==> config.mk <==
export PLATFORM = asap7
export DESIGN_NAME = seq_divider_byte_io_flat
export DESIGN_NICKNAME = d
export VERILOG_FILES = /design/src/rtl/seq_divider_byte_io_if.sv /design/src/rtl/seq_divider_byte_io.sv /design/src/flat_wrapper.sv
export SDC_FILE = /design/constraint.sdc
export NUM_CORES = 1
export LEC_CHECK = 0
export ABC_CLOCK_PERIOD_IN_PS = 250
export BUFFER_PORTS_ARGS = -buffer_cell BUFx2_ASAP7_75t_R
export CAP_MARGIN = 10
export CORE_ASPECT_RATIO = 0.8
export CORE_MARGIN = 1.5
export CORE_UTILIZATION = 40
export CORNER = BC
export CTS_BUF_LIST = BUFx4_ASAP7_75t_R BUFx8_ASAP7_75t_R
export DETAILED_ROUTE_END_ITERATION = 6
export REMOVE_ABC_BUFFERS = 1
export SYNTH_ARGS = -nofsm -noshare
export SYNTH_HDL_FRONTEND = slang
export SYNTH_SLANG_ARGS = --single-unit
==> constraint.sdc <==
# times in ps, capacitances in fF
create_clock -name clk -period 250 [get_ports clk]
set_input_delay 12.5 -clock clk [delete_from_list [all_inputs] [get_ports clk]]
set_output_delay 12.5 -clock clk [all_outputs]
set_load 2 [all_outputs]
==> src/rtl/seq_divider_byte_io_if.sv <==
// Byte-serial operand bus and half-width result handshake for seq_divider_byte_io.
// signed_mode exists only when SEQ_DIVIDER_SIGNED_EN is defined.
interface seq_divider_byte_io_if #(parameter int WIDTH = 16);
   logic             start;
   logic             in_valid;
   logic [7:0]       in;
   logic             out_ack;
   logic             busy;
   logic             out_valid;
   logic             out_is_rem;
   logic [WIDTH-1:0] out;
   logic             div_by_zero;
`ifdef SEQ_DIVIDER_SIGNED_EN
   logic             signed_mode;

   modport master (output start, in_valid, in, out_ack, signed_mode,
                   input  busy, out_valid, out_is_rem, out, div_by_zero);
   modport slave  (input  start, in_valid, in, out_ack, signed_mode,
                   output busy, out_valid, out_is_rem, out, div_by_zero);
`else
   modport master (output start, in_valid, in, out_ack,
                   input  busy, out_valid, out_is_rem, out, div_by_zero);
   modport slave  (input  start, in_valid, in, out_ack,
                   output busy, out_valid, out_is_rem, out, div_by_zero);
`endif
endinterface

==> src/rtl/seq_divider_byte_io.sv <==
// Radix-2 restoring divider, byte-serial load, WIDTH cycles/op (+1 FIXUP with SEQ_DIVIDER_SIGNED_EN);
// input gaps stall LOAD, results hold on out until out_ack, quotient half first then remainder.
module seq_divider_byte_io #(
   parameter int WIDTH = 16
) (
   input logic                 clk,
   input logic                 rst,
   seq_divider_byte_io_if.slave bus
);
   localparam int NBYTES = 2 * WIDTH / 8;
   localparam int BCW    = $clog2(NBYTES + 1);
   localparam int ICW    = $clog2(WIDTH + 1);

   typedef enum logic [2:0] {
      IDLE,
      LOAD,
      CALC,
`ifdef SEQ_DIVIDER_SIGNED_EN
      FIXUP,
`endif
      OUT_Q,
      OUT_R
   } state_t;

   state_t             state;
   logic [2*WIDTH-1:0] operands;
   logic [WIDTH-1:0]   q;
   // Top bit of the partial remainder is always 0 once stored, so only WIDTH bits are kept.
   logic [WIDTH-1:0]   r;
   logic [BCW-1:0]     byte_cnt;
   logic [ICW-1:0]     iter_cnt;
`ifdef SEQ_DIVIDER_SIGNED_EN
   logic               signed_q;
   logic [WIDTH-1:0]   q_fix;
   logic [WIDTH-1:0]   r_fix;
`endif

   logic [WIDTH-1:0]   dividend;
   logic [WIDTH-1:0]   divisor;
   logic [WIDTH-1:0]   dividend_in;
   logic [WIDTH-1:0]   d_mag;
   logic [WIDTH-1:0]   q_init;
   logic [WIDTH-1:0]   q_step;
   logic [WIDTH-1:0]   r_step;
   logic [WIDTH:0]     trial;

   always_comb begin
      dividend    = operands[WIDTH-1:0];
      divisor     = operands[2*WIDTH-1:WIDTH];
      // Dividend position at the moment the final divisor byte is shifted in.
      dividend_in = operands[WIDTH+7:8];
      d_mag       = divisor;
      q_init      = dividend_in;
`ifdef SEQ_DIVIDER_SIGNED_EN
      if (signed_q && divisor[WIDTH-1])     d_mag  = -divisor;
      if (signed_q && dividend_in[WIDTH-1]) q_init = -dividend_in;
      q_fix = (dividend[WIDTH-1] ^ divisor[WIDTH-1]) ? -q : q;
      r_fix = dividend[WIDTH-1] ? -r : r;
`endif
      trial = {r, q[WIDTH-1]} - {1'b0, d_mag};
      if (!trial[WIDTH]) begin
         r_step = trial[WIDTH-1:0];
         q_step = {q[WIDTH-2:0], 1'b1};
      end else begin
         r_step = {r[WIDTH-2:0], q[WIDTH-1]};
         q_step = {q[WIDTH-2:0], 1'b0};
      end
   end

   always_ff @(posedge clk) begin
      if (rst) begin
         state           <= IDLE;
         operands        <= '0;
         q               <= '0;
         r               <= '0;
         byte_cnt        <= '0;
         iter_cnt        <= '0;
         bus.busy        <= 1'b0;
         bus.out_valid   <= 1'b0;
         bus.out_is_rem  <= 1'b0;
         bus.out         <= '0;
         bus.div_by_zero <= 1'b0;
`ifdef SEQ_DIVIDER_SIGNED_EN
         signed_q        <= 1'b0;
`endif
      end else begin
         case (state)
            IDLE: if (bus.start) begin
               state           <= LOAD;
               byte_cnt        <= '0;
               operands        <= '0;
               bus.div_by_zero <= 1'b0;
               bus.busy        <= 1'b1;
`ifdef SEQ_DIVIDER_SIGNED_EN
               signed_q        <= bus.signed_mode;
`endif
            end
            LOAD: if (bus.in_valid) begin
               operands <= {bus.in, operands[2*WIDTH-1:8]};
               byte_cnt <= byte_cnt + 1'b1;
               if (byte_cnt == BCW'(NBYTES - 1)) begin
                  state    <= CALC;
                  r        <= '0;
                  q        <= q_init;
                  iter_cnt <= '0;
               end
            end
            CALC: if (divisor == '0) begin
               q               <= '1;
               r               <= dividend;
               bus.div_by_zero <= 1'b1;
               state           <= OUT_Q;
               bus.out_valid   <= 1'b1;
               bus.out         <= '1;
            end else begin
               r        <= r_step;
               q        <= q_step;
               iter_cnt <= iter_cnt + 1'b1;
               if (iter_cnt == ICW'(WIDTH - 1)) begin
`ifdef SEQ_DIVIDER_SIGNED_EN
                  if (signed_q) state <= FIXUP; else
`endif
                  begin
                     state         <= OUT_Q;
                     bus.out_valid <= 1'b1;
                     bus.out       <= q_step;
                  end
               end
            end
`ifdef SEQ_DIVIDER_SIGNED_EN
            FIXUP: begin
               q             <= q_fix;
               r             <= r_fix;
               state         <= OUT_Q;
               bus.out_valid <= 1'b1;
               bus.out       <= q_fix;
            end
`endif
            OUT_Q: if (bus.out_ack) begin
               state          <= OUT_R;
               bus.out        <= r;
               bus.out_is_rem <= 1'b1;
            end
            OUT_R: if (bus.out_ack) begin
               state          <= IDLE;
               bus.out        <= '0;
               bus.out_valid  <= 1'b0;
               bus.out_is_rem <= 1'b0;
               bus.busy       <= 1'b0;
            end
            default: state <= IDLE;
         endcase
      end
   end
endmodule

==> src/flat_wrapper.sv <==
// flat-port wrapper written by rule: the top's interface ports become plain ports
module seq_divider_byte_io_flat 
#(
   parameter int WIDTH = 16
)
  (clk, rst, bus_start, bus_in_valid, bus_in, bus_out_ack, bus_busy, bus_out_valid, bus_out_is_rem, bus_out, bus_div_by_zero);
  seq_divider_byte_io_if #(.WIDTH(WIDTH)) bus_i ();
  input logic clk;
  input logic rst;
  input wire logic [$bits(bus_i.start)-1:0] bus_start;
  input wire logic [$bits(bus_i.in_valid)-1:0] bus_in_valid;
  input wire logic [$bits(bus_i.in)-1:0] bus_in;
  input wire logic [$bits(bus_i.out_ack)-1:0] bus_out_ack;
  output wire logic [$bits(bus_i.busy)-1:0] bus_busy;
  output wire logic [$bits(bus_i.out_valid)-1:0] bus_out_valid;
  output wire logic [$bits(bus_i.out_is_rem)-1:0] bus_out_is_rem;
  output wire logic [$bits(bus_i.out)-1:0] bus_out;
  output wire logic [$bits(bus_i.div_by_zero)-1:0] bus_div_by_zero;
  assign bus_i.start = bus_start;
  assign bus_i.in_valid = bus_in_valid;
  assign bus_i.in = bus_in;
  assign bus_i.out_ack = bus_out_ack;
  assign bus_busy = bus_i.busy;
  assign bus_out_valid = bus_i.out_valid;
  assign bus_out_is_rem = bus_i.out_is_rem;
  assign bus_out = bus_i.out;
  assign bus_div_by_zero = bus_i.div_by_zero;
  seq_divider_byte_io #(.WIDTH(WIDTH)) u_core (.clk(clk), .rst(rst), .bus(bus_i));
endmodule
# [Word-level counts from Yosys, hierarchy flattened]
# Cells that the tools add are included.
# W data, S select, Z words.
[totals] reg_bits=95 input_bits=13 output_inout_bits=20
[classes] addsub=3 eq_ne=14 n_mux=44 reduce_logical=18
[op_table] operator="$mux W16" n=11
[op_table] operator="$mux W32" n=2
[op_table] operator="$pmux W16 S2" n=2
[op_table] operator="$pmux W32 S2" n=1
[op_table] operator="$pmux W16 S3" n=1
[op_table] operator="$mux W3" n=9
[op_table] operator="$reduce_and A3 Y1" n=6
[op_table] operator="$sub A17 B16 Y17" n=1
[op_table] operator="$logic_not A16 Y1" n=1
[op_table] operator="$mux W5" n=3
[op_table] operator="$pmux W3 S5" n=1
[op_table] operator="$reduce_bool A2 Y1" n=6
[op_table] operator="$ne A2 B2 Y1 const B" n=5
[op_table] operator="$pmux W5 S2" n=1
[op_table] operator="$eq A3 B2 Y1 const B" n=3
[op_table] operator="$mux W1" n=8
[op_table] operator="$pmux W1 S2" n=4
[op_table] operator="$reduce_and A4 Y1" n=2
[op_table] operator="$pmux W3 S2" n=1
[op_table] operator="$reduce_and A6 Y1" n=1
[op_table] operator="$add A5 B1 Y5 const B" n=1
[op_table] operator="$eq A5 B4 Y1 const B" n=1
[op_table] operator="$ne A2 B1 Y1 const B" n=2
[op_table] operator="$add A3 B1 Y3 const B" n=1
[op_table] operator="other kinds (5)" n=5

# [Longest topological paths before layout]
# Gate-level depths: netlist of run 1.
[depth] ltp_word=5 mapped_depth=12 ltp_nobuf=10

# [Worst setup path before layout of run 1]
# No wires, ideal clock.
[synth_path] path_type="reg-to-reg" start="register u_core.operands[16]" end="register u_core.r[12]" setup_ps=15.1 arrival_ps=269.3 setup_slack_ps=-34.4 stages_incl_launch_ff=12 synth_period_minus_slack_ps=284.4 path_cell_list="DFFHQNx1 > INVx1 > AND2x2 > FAx1 > MAJx2 > OA211x2 > OA21x2 > OAI21x1 > BUFx3 > AND3x1 > AO21x1 > AO22x2"
[synth_via] elab_chain_cells=4 elab_cells_between_ends=5 classes_between="1 x add/sub; 3 x mux; 1 x reduce/logical"
[synth_lines] element="start, declared" line_no="seq_divider_byte_io.sv:26" text="logic [2*WIDTH-1:0] operands;"
[synth_lines] element="start signal, assigned" line_no="seq_divider_byte_io.sv:99" text="operands <= {bus.in, operands[2*WIDTH-1:8]};"
[synth_lines] element="$sub A17 B16 Y17" line_no="seq_divider_byte_io.sv:60" text="trial = {r, q[WIDTH-1]} - {1'b0, d_mag};"
[synth_lines] element="$mux W16" line_no="seq_divider_byte_io.sv:61" text="if (!trial[WIDTH]) begin"
[synth_lines] element="$mux W16 *" line_no="seq_divider_byte_io.sv:108" text="CALC: if (divisor == '0) begin"
[synth_lines] element="$pmux W16 S2 *" line_no="seq_divider_byte_io.sv:87" text="case (state)"
[synth_lines] element="end signal, assigned" line_no="seq_divider_byte_io.sv:110" text="r <= dividend;"
[synth_lines] element="end signal, assigned" line_no="seq_divider_byte_io.sv:116" text="r <= r_step;"
[synth_lines] element="end, declared" line_no="seq_divider_byte_io.sv:29" text="logic [WIDTH-1:0] r;"
# Every way passes the cells marked *; elsewhere a longest branch is shown, timed or not.
# A chain may end at the register's enable or synchronous reset.

# [Worst setup path in the final report of run 1]
[layout_path] start="register u_core.operands[16]" end="register u_core.r[11]"
# The elaborated chain is that of the path after synthesis.

==> results of run 1 <==
## cell families after synthesis
logic type | Yosys count
XOR/XNOR | 29
AND/OR/NAND/NOR | 190
flip-flops | 95
adder cells (fa/ha/maj) | 3
AO/OA/AOI/OAI | 257
buffers and inverters | 103
## critical path: stages, from the launching register on
cell,delay [ps]
DFFHQNx1_ASAP7_75t_R,40
INVx1_ASAP7_75t_R,11
AND2x2_ASAP7_75t_R,17
FAx1_ASAP7_75t_R,17
MAJx2_ASAP7_75t_R,26
OA211x2_ASAP7_75t_R,24
OA21x2_ASAP7_75t_R,21
OR3x2_ASAP7_75t_R,34
BUFx6f_ASAP7_75t_R,19
AO22x2_ASAP7_75t_R,20
XNOR2x1_ASAP7_75t_R,8
AO22x1_ASAP7_75t_R,17
## cell usage after synthesis, types with 4 or more instances
| cell | n |
|---|---|
| DFFHQNx1_ASAP7_75t_R | 95 |
| AO21x1_ASAP7_75t_R | 58 |
| INVx1_ASAP7_75t_R | 53 |
| OA21x2_ASAP7_75t_R | 47 |
| OR3x1_ASAP7_75t_R | 47 |
| BUFx2_ASAP7_75t_R | 43 |
| OA211x2_ASAP7_75t_R | 42 |
| NOR2x1_ASAP7_75t_R | 36 |
| AOI211x1_ASAP7_75t_R | 34 |
| AND2x2_ASAP7_75t_R | 23 |
| NAND2x1_ASAP7_75t_R | 20 |
| AND3x1_ASAP7_75t_R | 19 |
| AOI21x1_ASAP7_75t_R | 18 |
| XNOR2x2_ASAP7_75t_R | 17 |
| AO22x1_ASAP7_75t_R | 15 |
| AND4x1_ASAP7_75t_R | 14 |
| OR2x2_ASAP7_75t_R | 14 |
| OAI21x1_ASAP7_75t_R | 13 |
| OAI22x1_ASAP7_75t_R | 9 |
| NAND3x1_ASAP7_75t_R | 8 |
| XNOR2x1_ASAP7_75t_R | 8 |
| AOI221x1_ASAP7_75t_R | 5 |
| AO32x1_ASAP7_75t_R | 4 |
| XOR2x2_ASAP7_75t_R | 4 |
## flip-flops by register name, indices dropped and copies added (netlist names)
name / cells
u_core.bus.busy: 1
u_core.bus.div_by_zero: 1
u_core.bus.out: 16
u_core.bus.out_is_rem: 1
u_core.bus.out_valid: 1
u_core.byte_cnt: 3
u_core.iter_cnt: 5
u_core.operands: 32
u_core.q: 16
u_core.r: 16
u_core.state: 3
## what timing repair did
item                                    4_1_cts  5_1_grt
setup buffers                                 2        4
endpoints found under the setup margin       18       33
hold buffers                                 28        0
gates resized for setup                       4       10
hold endpoints to repair                     20        0
gates cloned                                  0        2
pin swaps                                    11       15
## cell type report
class                   count  area [um2]
flip-flops and latches     95        27.7
clock inverters             5       0.408
inverters                  53        2.32
repair buffers            179        15.6
well taps                  96        2.80
multi-input cells         479        54.4
clock buffers              11        1.12
fillers                  1081         110
## layer usage
layer	share of wire	global-route usage	wire, um	up-vias
M7	0	0	0	-
M4	0.099	0.0222	215	31
M6	0	0	0	0
M3	0.45	0.150	990	394
M1	-	-	-	2705
M5	0.015	0.0150	33	0
M2	0.43	0.215	942	3890
## power by group
group,switching (W),internal [W]
logic,0.000115,0.000109
registers,0.00000401,0.000573
clock network,0.000206,0.000117
## per-stage QoR
step / power, W / TNS, ps
after global routing: 0.00115 / -385
after global placement: 0.000803 / -213
final: 0.00112 / -186
after detailed placement: 0.000804 / -252
after floorplan: 0.000733 / -2237
after CTS: 0.00112 / -173
## cell usage in the layout (no fill, tap or decap), types with 3 or more instances in the layout
| cell type | synthesis | final |
|---|---|---|
| BUFx3_ASAP7_75t_R | 2 | 104 |
| DFFHQNx1_ASAP7_75t_R | 95 | 94 |
| BUFx2_ASAP7_75t_R | 43 | 60 |
| AO21x1_ASAP7_75t_R | 58 | 58 |
| INVx1_ASAP7_75t_R | 53 | 53 |
| OA21x2_ASAP7_75t_R | 47 | 47 |
| OR3x1_ASAP7_75t_R | 47 | 45 |
| OA211x2_ASAP7_75t_R | 42 | 42 |
| NOR2x1_ASAP7_75t_R | 36 | 36 |
| AOI211x1_ASAP7_75t_R | 34 | 34 |
| AND2x2_ASAP7_75t_R | 23 | 22 |
| NAND2x1_ASAP7_75t_R | 20 | 20 |
| AND3x1_ASAP7_75t_R | 19 | 19 |
| AOI21x1_ASAP7_75t_R | 18 | 18 |
| XNOR2x2_ASAP7_75t_R | 17 | 17 |
| OR2x2_ASAP7_75t_R | 14 | 14 |
| BUFx6f_ASAP7_75t_R | 2 | 14 |
| AND4x1_ASAP7_75t_R | 14 | 13 |
| OAI21x1_ASAP7_75t_R | 13 | 13 |
| AO22x1_ASAP7_75t_R | 15 | 12 |
| BUFx4_ASAP7_75t_R | 0 | 11 |
| OAI22x1_ASAP7_75t_R | 9 | 9 |
| XNOR2x1_ASAP7_75t_R | 8 | 8 |
| NAND3x1_ASAP7_75t_R | 8 | 7 |
| AOI221x1_ASAP7_75t_R | 5 | 5 |
| AND2x4_ASAP7_75t_R | 3 | 4 |
| AO32x1_ASAP7_75t_R | 4 | 4 |
| XOR2x2_ASAP7_75t_R | 4 | 4 |
| AO22x2_ASAP7_75t_R | 1 | 4 |
| OR3x2_ASAP7_75t_R | 1 | 3 |
| AO221x1_ASAP7_75t_R | 3 | 3 |
## worst max-delay path by stage
stage | slack [ps] | start | cells after the start | to
2_1_floorplan | -67 | u_core.operands[16] | 10 | u_core.q[0]
3_3_place_gp | -19 | u_core.operands[16] | 11 | u_core.r[10]
3_5_place_dp | -23 | u_core.operands[16] | 11 | u_core.r[9]
4_1_cts | -14 | u_core.operands[16] | 11 | u_core.r[11]
5_1_grt | -22 | u_core.operands[16] | 11 | u_core.r[4]
6_report | -14 | u_core.operands[16] | 11 | u_core.r[11]
==> metrics.log, run 1 <==
[metrics] XOR/XNOR Fraction of Synth Area: 0.0540
[metrics] hold crit path type: primary input to register
[metrics] final hold slack: 1.78 ps
[metrics] power density cells: 10800 nW/um2
[metrics] proportion of register bits with asynchronous set or reset after synthesis: 0
[metrics] Final Net Count: 831
[metrics] last weighted congestion value of the routability-driven placer: between 0.6 and 0.7
[metrics] height of the die: ~16 um
[metrics] Clock Latency Late Sink: approximately 52 ps
[metrics] number of synthesis warnings: 1
[metrics] half-perimeter wire length after placement: 1670 um
[metrics] total global routing track utilization: 0.0827
[metrics] Placement Setup Slack: -22.6 ps
[metrics] count of placed standard cells including taps: 866
[metrics] final clock period utilization by the worst path: 1.06
[metrics] Cell variety after synth: 43
[metrics] required time at the worst-slack endpoint: 291 ps
[metrics] crit path setup slack, layout: -14.2 ps
[metrics] via density per instance: around 7.6
[metrics] setup repair after global routing missed its margin: true
[metrics] final global-route overflow total: 0
[metrics] row count: 48
[metrics] Clock H-tree levels: 3
[metrics] portion of the post-synthesis area used by sequential elements: 0.314
[metrics] Worst Hold Endpoint: u_core.byte_cnt[2]
[metrics] Final Hold Fails: 0
[metrics] Clock transition at path regs: 22 ps
[metrics] number of design rule violations left after detail routing: 0
[metrics] crit path DAT: 305 ps
[metrics] port buffer count: 32
[metrics] Inserted Clock Buffers: 9
[metrics] Avg WL per Cell: about 2.4 um
[metrics] area of the placeable core: approximately 210 um2
[metrics] worst clock skew: 5.75 ps
[metrics] leakage component of the power: around 79 nW
[metrics] Tmin final: 264 ps
[metrics] Simple-Gate Fraction of Synth Area: 0.201
[metrics] number of antenna-violating nets in the routed design: 0
[metrics] synthesized-area fraction occupied by ao, oa, aoi and oai cells: 0.353
[metrics] run status: finished with violations
[metrics] share of synthesized cell area in full adder, half adder and majority cells: 0.00529
[metrics] type of the worst setup path: register to register
[metrics] transition time at the pin with the least slew margin: 96.8 ps
[metrics] die span in x: about 20 um
[metrics] max-cap violation count: 0
[metrics] synthesized instance count: 677
[metrics] register-to-register setup slack: -14 ps
[metrics] leading post-synthesis cells by cell area: DFFHQNx1_ASAP7_75t_R (31%), AOI211x1_ASAP7_75t_R (6.7%), AO21x1_ASAP7_75t_R (5.7%), OA211x2_ASAP7_75t_R (5.6%), OA21x2_ASAP7_75t_R (5.4%)
[metrics] largest net degree at the start of global routing: 42
[metrics] R2R cell count: 11
[metrics] FF+latch count, synth: 95
[metrics] share of the synthesized area in the top cell type: 0.314
[metrics] Vias: 7020
[metrics] dominant combinational cell family by area after synthesis: compound AO/OA/AOI/OAI gates
[metrics] placement-stage cell area: 99.7 um2
[metrics] Layout Cells excl Fill: 918
[metrics] clock tree from TritonCTS: done
[metrics] type of element launching the critical path: register
[metrics] flip-flop cell with the highest count after synthesis: DFFHQNx1_ASAP7_75t_R
[metrics] Max FO, Critical Path: 7
[metrics] vias in the first global route: ~6400
[metrics] crit end category: register
[metrics] Max Freq: 3790 MHz
[metrics] Peak VDD IR: 4.62 mV
[metrics] worst reg2reg path endpoint: u_core.r[11]
[metrics] number of DRC markers after the initial detailed-route iteration: approximately 170
[metrics] most area-hungry cell type in the Yosys netlist: DFFHQNx1_ASAP7_75t_R
[metrics] share of layout cells above drive strength 1: 0.446
[metrics] Slew Viols, Final: 0
[metrics] CTS root buf: BUFx4_ASAP7_75t_R
[metrics] violations in the final reports: setup timing
[metrics] Starting Density: 0.411
[metrics] Layout area overhead: 18.3%
[metrics] iteration count of the initial detailed-routing pass: 4
[metrics] maximum clock path buffer count: 2
[metrics] wire length after detailed routing: 2180 um
[metrics] final core occ: 0.486
[metrics] relative slew slack: 0.698
[metrics] first-pass GRT wire length: ~3400 um
[metrics] Die ar.: 319 um2
[metrics] hold-critical path depth: 4
[metrics] Hold Path Origin: bus_in_valid
[metrics] final-report setup violation count: 18
[metrics] Boundary Pins: 33
[metrics] startpoint of the worst register-to-register path: u_core.operands[16]
[metrics] fin area: around 100 um2
[metrics] post-synthesis instance area: around 88 um2
[metrics] clk sink count: 95
[metrics] antenna diode count: 0
[metrics] Avg Cell Area, Syn: between 0.1 and 0.15 um2
(Power assumes the default switching activity.)
==> run 2, diff against run 1 <==
- ABC_AREA: not set -> 1
- CORE_UTILIZATION: 40 -> 38
==> metrics.log, run 2 <==
[metrics] area of the placeable core: 233 um2 (+8.6%)
[metrics] Avg Cell Area, Syn: 0.122 um2 (-6.1%)
[metrics] Clock H-tree levels: 3 (unchanged)
[metrics] number of synthesis warnings: 1 (unchanged)
[metrics] share of the synthesized area in the top cell type: 0.303 (-0.0110)
[metrics] post-synthesis instance area: 91.4 um2 (+3.6%)
[metrics] Cell variety after synth: 31 (-28%)
[metrics] flip-flop cell with the highest count after synthesis: DFFHQNx1_ASAP7_75t_R
[metrics] half-perimeter wire length after placement: 1580 um (-5.7%)
[metrics] number of DRC markers after the initial detailed-route iteration: 74 (-57%)
[metrics] worst clock skew: 4.45 ps (-1.30 ps)
[metrics] Avg WL per Cell: 2.22 um (-6.6%)
[metrics] top library cells by usage in the layout, fill and taps aside: INVx1_ASAP7_75t_R (106), DFFHQNx1_ASAP7_75t_R (94), NAND2x1_ASAP7_75t_R (93)
[metrics] via density per instance: 7.18 (-6.1%)
[metrics] top cells by count, synth: INVx1_ASAP7_75t_R (106), DFFHQNx1_ASAP7_75t_R (95), NAND2x1_ASAP7_75t_R (94), AOI21x1_ASAP7_75t_R (74), OA21x2_ASAP7_75t_R (52)
[metrics] Max FO, Critical Path: 11 (+4)
[metrics] relative slew slack: 0.685 (-0.0126)
[metrics] transition time at the pin with the least slew margin: 101 ps (+4.03 ps)
[metrics] portion of the post-synthesis area used by sequential elements: 0.303 (-0.0110)
[metrics] clk sink count: 95 (unchanged)
[metrics] port buffer count: 32 (unchanged)
[metrics] run status: complete, no violations
[metrics] Final Hold Fails: 0 (unchanged)
[metrics] share of power burned in the clock network: 0.090 (-0.197)
[metrics] number of design rule violations left after detail routing: 0 (unchanged)
[metrics] commonest non-fill, non-tap cell in the layout: INVx1_ASAP7_75t_R
[metrics] most area-hungry cell type in the Yosys netlist: DFFHQNx1_ASAP7_75t_R
[metrics] crit path DAT: 283 ps (-22 ps)
[metrics] register ranked first by flip-flop count: u_core.operands
[metrics] synthesized instance count: 747 (+10%)
[metrics] height of the die: 16.9 um (+3.6%)
[metrics] crit path setup slack, layout: 8.37 ps (+22.6 ps)
[metrics] Clock transition at path regs: 22 ps (about the same)
[metrics] vias in the first global route: 6233 (-2.2%)
[metrics] setup repair after global routing missed its margin: true
[metrics] FF+latch count, synth: 95 (unchanged)
[metrics] Peak VDD IR: 7.89 mV (+71%)
[metrics] max-cap violation count: 0 (unchanged)
[metrics] maximum clock path buffer count: 2 (unchanged)
[metrics] largest net degree at the start of global routing: 46 (+9.5%)
[metrics] Max Freq: 4140 MHz (+9.3%)
[metrics] row count: 50 (+4.2%)
[metrics] Clock Latency Late Sink: 51 ps (about the same)
[metrics] clock tree from TritonCTS: done
[metrics] Inserted Clock Buffers: 9 (unchanged)
[metrics] number of antenna-violating nets in the routed design: 0 (unchanged)
[metrics] Starting Density: 0.392 (-0.0188)
[metrics] net load switching power: 0.00177 W (+450%)
[metrics] Slew Viols, Final: 0 (unchanged)
[metrics] wire length the detailed router placed on M2: 939 um (-0.32%)
[metrics] power density cells: 37000 nW/um2 (+240%)
[metrics] required time at the worst-slack endpoint: 292 ps (about the same)
[metrics] wire length after detailed routing: 2080 um (-4.5%)
[metrics] iteration count of the initial detailed-routing pass: 3 (-1)
[metrics] type of element launching the critical path: register
[metrics] final clock period utilization by the worst path: 0.967 (-0.0902)
[metrics] final global-route overflow total: 0 (unchanged)
[metrics] Die ar.: 343 um2 (+7.5%)
[metrics] Layout area overhead: 11.9%
[metrics] leakage component of the power: 64.1 nW (-18%)
[metrics] final-report setup violation count: 0 (-18)
[metrics] final hold slack: 3.98 ps (+2.20 ps)
[metrics] switching share of total power: 0.469 (+0.180)
[metrics] Boundary Pins: 33 (unchanged)
[metrics] share of layout cells above drive strength 1: 0.330 (-0.116)
[metrics] die span in x: 20.3 um (+3.8%)
[metrics] routed wire length on M3: 946 um (-4.4%)
[metrics] number of flip-flops in the largest register: 32 (unchanged)
[metrics] leading cell type by number of instances after synthesis: INVx1_ASAP7_75t_R
[metrics] filler instances: 1182 (+9.3%)
[metrics] last weighted congestion value of the routability-driven placer: 0.610 (-4.3%)
[metrics] type of the worst setup path: register to register
[metrics] Vias: 6739 (-4.0%)
[metrics] part of the total power dissipated in combinational logic: 0.670 (+0.471)
[metrics] proportion of register bits with asynchronous set or reset after synthesis: 0 (unchanged)
[metrics] hold crit path type: primary input to register
[metrics] leading post-synthesis cells by cell area: DFFHQNx1_ASAP7_75t_R (30%), AOI21x1_ASAP7_75t_R (9.4%), NAND2x1_ASAP7_75t_R (9.0%), AO22x1_ASAP7_75t_R (6.7%), OA21x2_ASAP7_75t_R (5.8%)
[metrics] Final Net Count: 848 (+2.0%)
[metrics] sequential group share of total power: 0.241 (-0.273)
[metrics] Tmin final: 242 ps (-22.6 ps)
[metrics] first-pass GRT wire length: 3250 um (-3.6%)
[metrics] total global routing track utilization: 0.0741 (-0.00858)
[metrics] antenna diode count: 0 (unchanged)
[metrics] CTS root buf: BUFx4_ASAP7_75t_R
[metrics] sum of M4 wire segment lengths after detailed routing: 167 um (-22%)
[metrics] Cell Int Power: 0.00201 W (+150%)
[metrics] Placement Setup Slack: -0.152 ps (+22.4 ps)
[metrics] crit end category: register
[run 2: repair_timing]
item                       CTS  global route
gates resized for setup      0             4
setup endpoints to repair    0            21
setup buffers                0             3
hold endpoints to repair    10             0
hold buffers                17             0
[run 2: layout make-up]
| class | count | area [um2] | area share |
|---|---|---|---|
| well taps | 100 | 2.92 | 0.0285 |
| clock buffers | 11 | 1.27 | 0.0124 |
| multi-input cells | 502 | 55.5 | 0.543 |
| flip-flops and latches | 95 | 27.7 | 0.271 |
| inverters | 108 | 4.75 | 0.0465 |
| repair buffers | 118 | 9.72 | 0.0951 |
| clock inverters | 5 | 0.379 | 0.00371 |
[run 2: path summary, 6_finish.rpt]
kind              depth (start not counted)            endpoint  slack [ps]           startpoint
hold / removal                            3     u_core.bus.busy           4            bus_start
setup / recovery                         13         u_core.r[6]           8  u_core.operands[16]
hold reg to reg                           1  u_core.iter_cnt[2]          44   u_core.iter_cnt[2]
setup reg to reg                         13         u_core.r[6]           8  u_core.operands[16]
[run 2: power by group through the flow]
| stage | combinational [W] | clock [W] | sequential [W] |
|---|---|---|---|
| after CTS | 0.00251 | 0.000341 | 0.000911 |
| final | 0.00253 | 0.000339 | 0.000911 |
| after floorplan | 0.00201 | 0 | 0.000943 |
| after global routing | 0.00264 | 0.000358 | 0.000919 |
| after detailed placement | 0.00250 | 0 | 0.000936 |
| after global placement | 0.00248 | 0 | 0.000934 |
[run 2: stage by stage]
stage | TNS, ps | cell area, um2 | utilization | total power (W) | instances
2_1_floorplan | -7655 | 87.9 | - | 0.00295 | 705
5_1_grt | -34.9 | 102 | 0.439 | 0.00392 | 939
4_1_cts | 0 | 102 | 0.437 | 0.00376 | 936
6_report | 0 | 102 | 0.439 | 0.00378 | 939
3_5_place_dp | -0.152 | 99.0 | 0.425 | 0.00343 | 903
3_3_place_gp | 0 | 99.0 | 0.425 | 0.00341 | 903
[run 2: routing by layer]
layer  part of all wire  GRT usage  vias up
M1                    -          -     2637
M2                 0.45      0.192     3744
M3                 0.45      0.139      323
M4                0.080     0.0167       35
M5                0.014     0.0116        0
M6                    0          0        0
M7                    0          0        -
[run 2: kinds of logic after synthesis]
kind of cell,Yosys count,synth area share
AO/OA/AOI/OAI,255,0.333
XOR/XNOR,33,0.0582
adder cells (fa/ha/maj),1,0.00223
buffers and inverters,150,0.0907
flip-flops,95,0.303
AND/OR/NAND/NOR,213,0.213
[run 2: worst max-delay path, cell delays in order (launching register included)]
cell and delay [ps]:
DFFHQNx1_ASAP7_75t_R 42, INVx1_ASAP7_75t_R 11, NAND2x1_ASAP7_75t_R 12, INVx1_ASAP7_75t_R 10
FAx1_ASAP7_75t_R 20, INVx1_ASAP7_75t_R 11, NOR2x1_ASAP7_75t_R 10, OAI21x1_ASAP7_75t_R 9
OAI21x1_ASAP7_75t_R 13, AOI21x1_ASAP7_75t_R 16, XOR2x2_ASAP7_75t_R 41, NAND2x1_ASAP7_75t_R 17
NAND2x1_ASAP7_75t_R 9, AOI21x1_ASAP7_75t_R 9
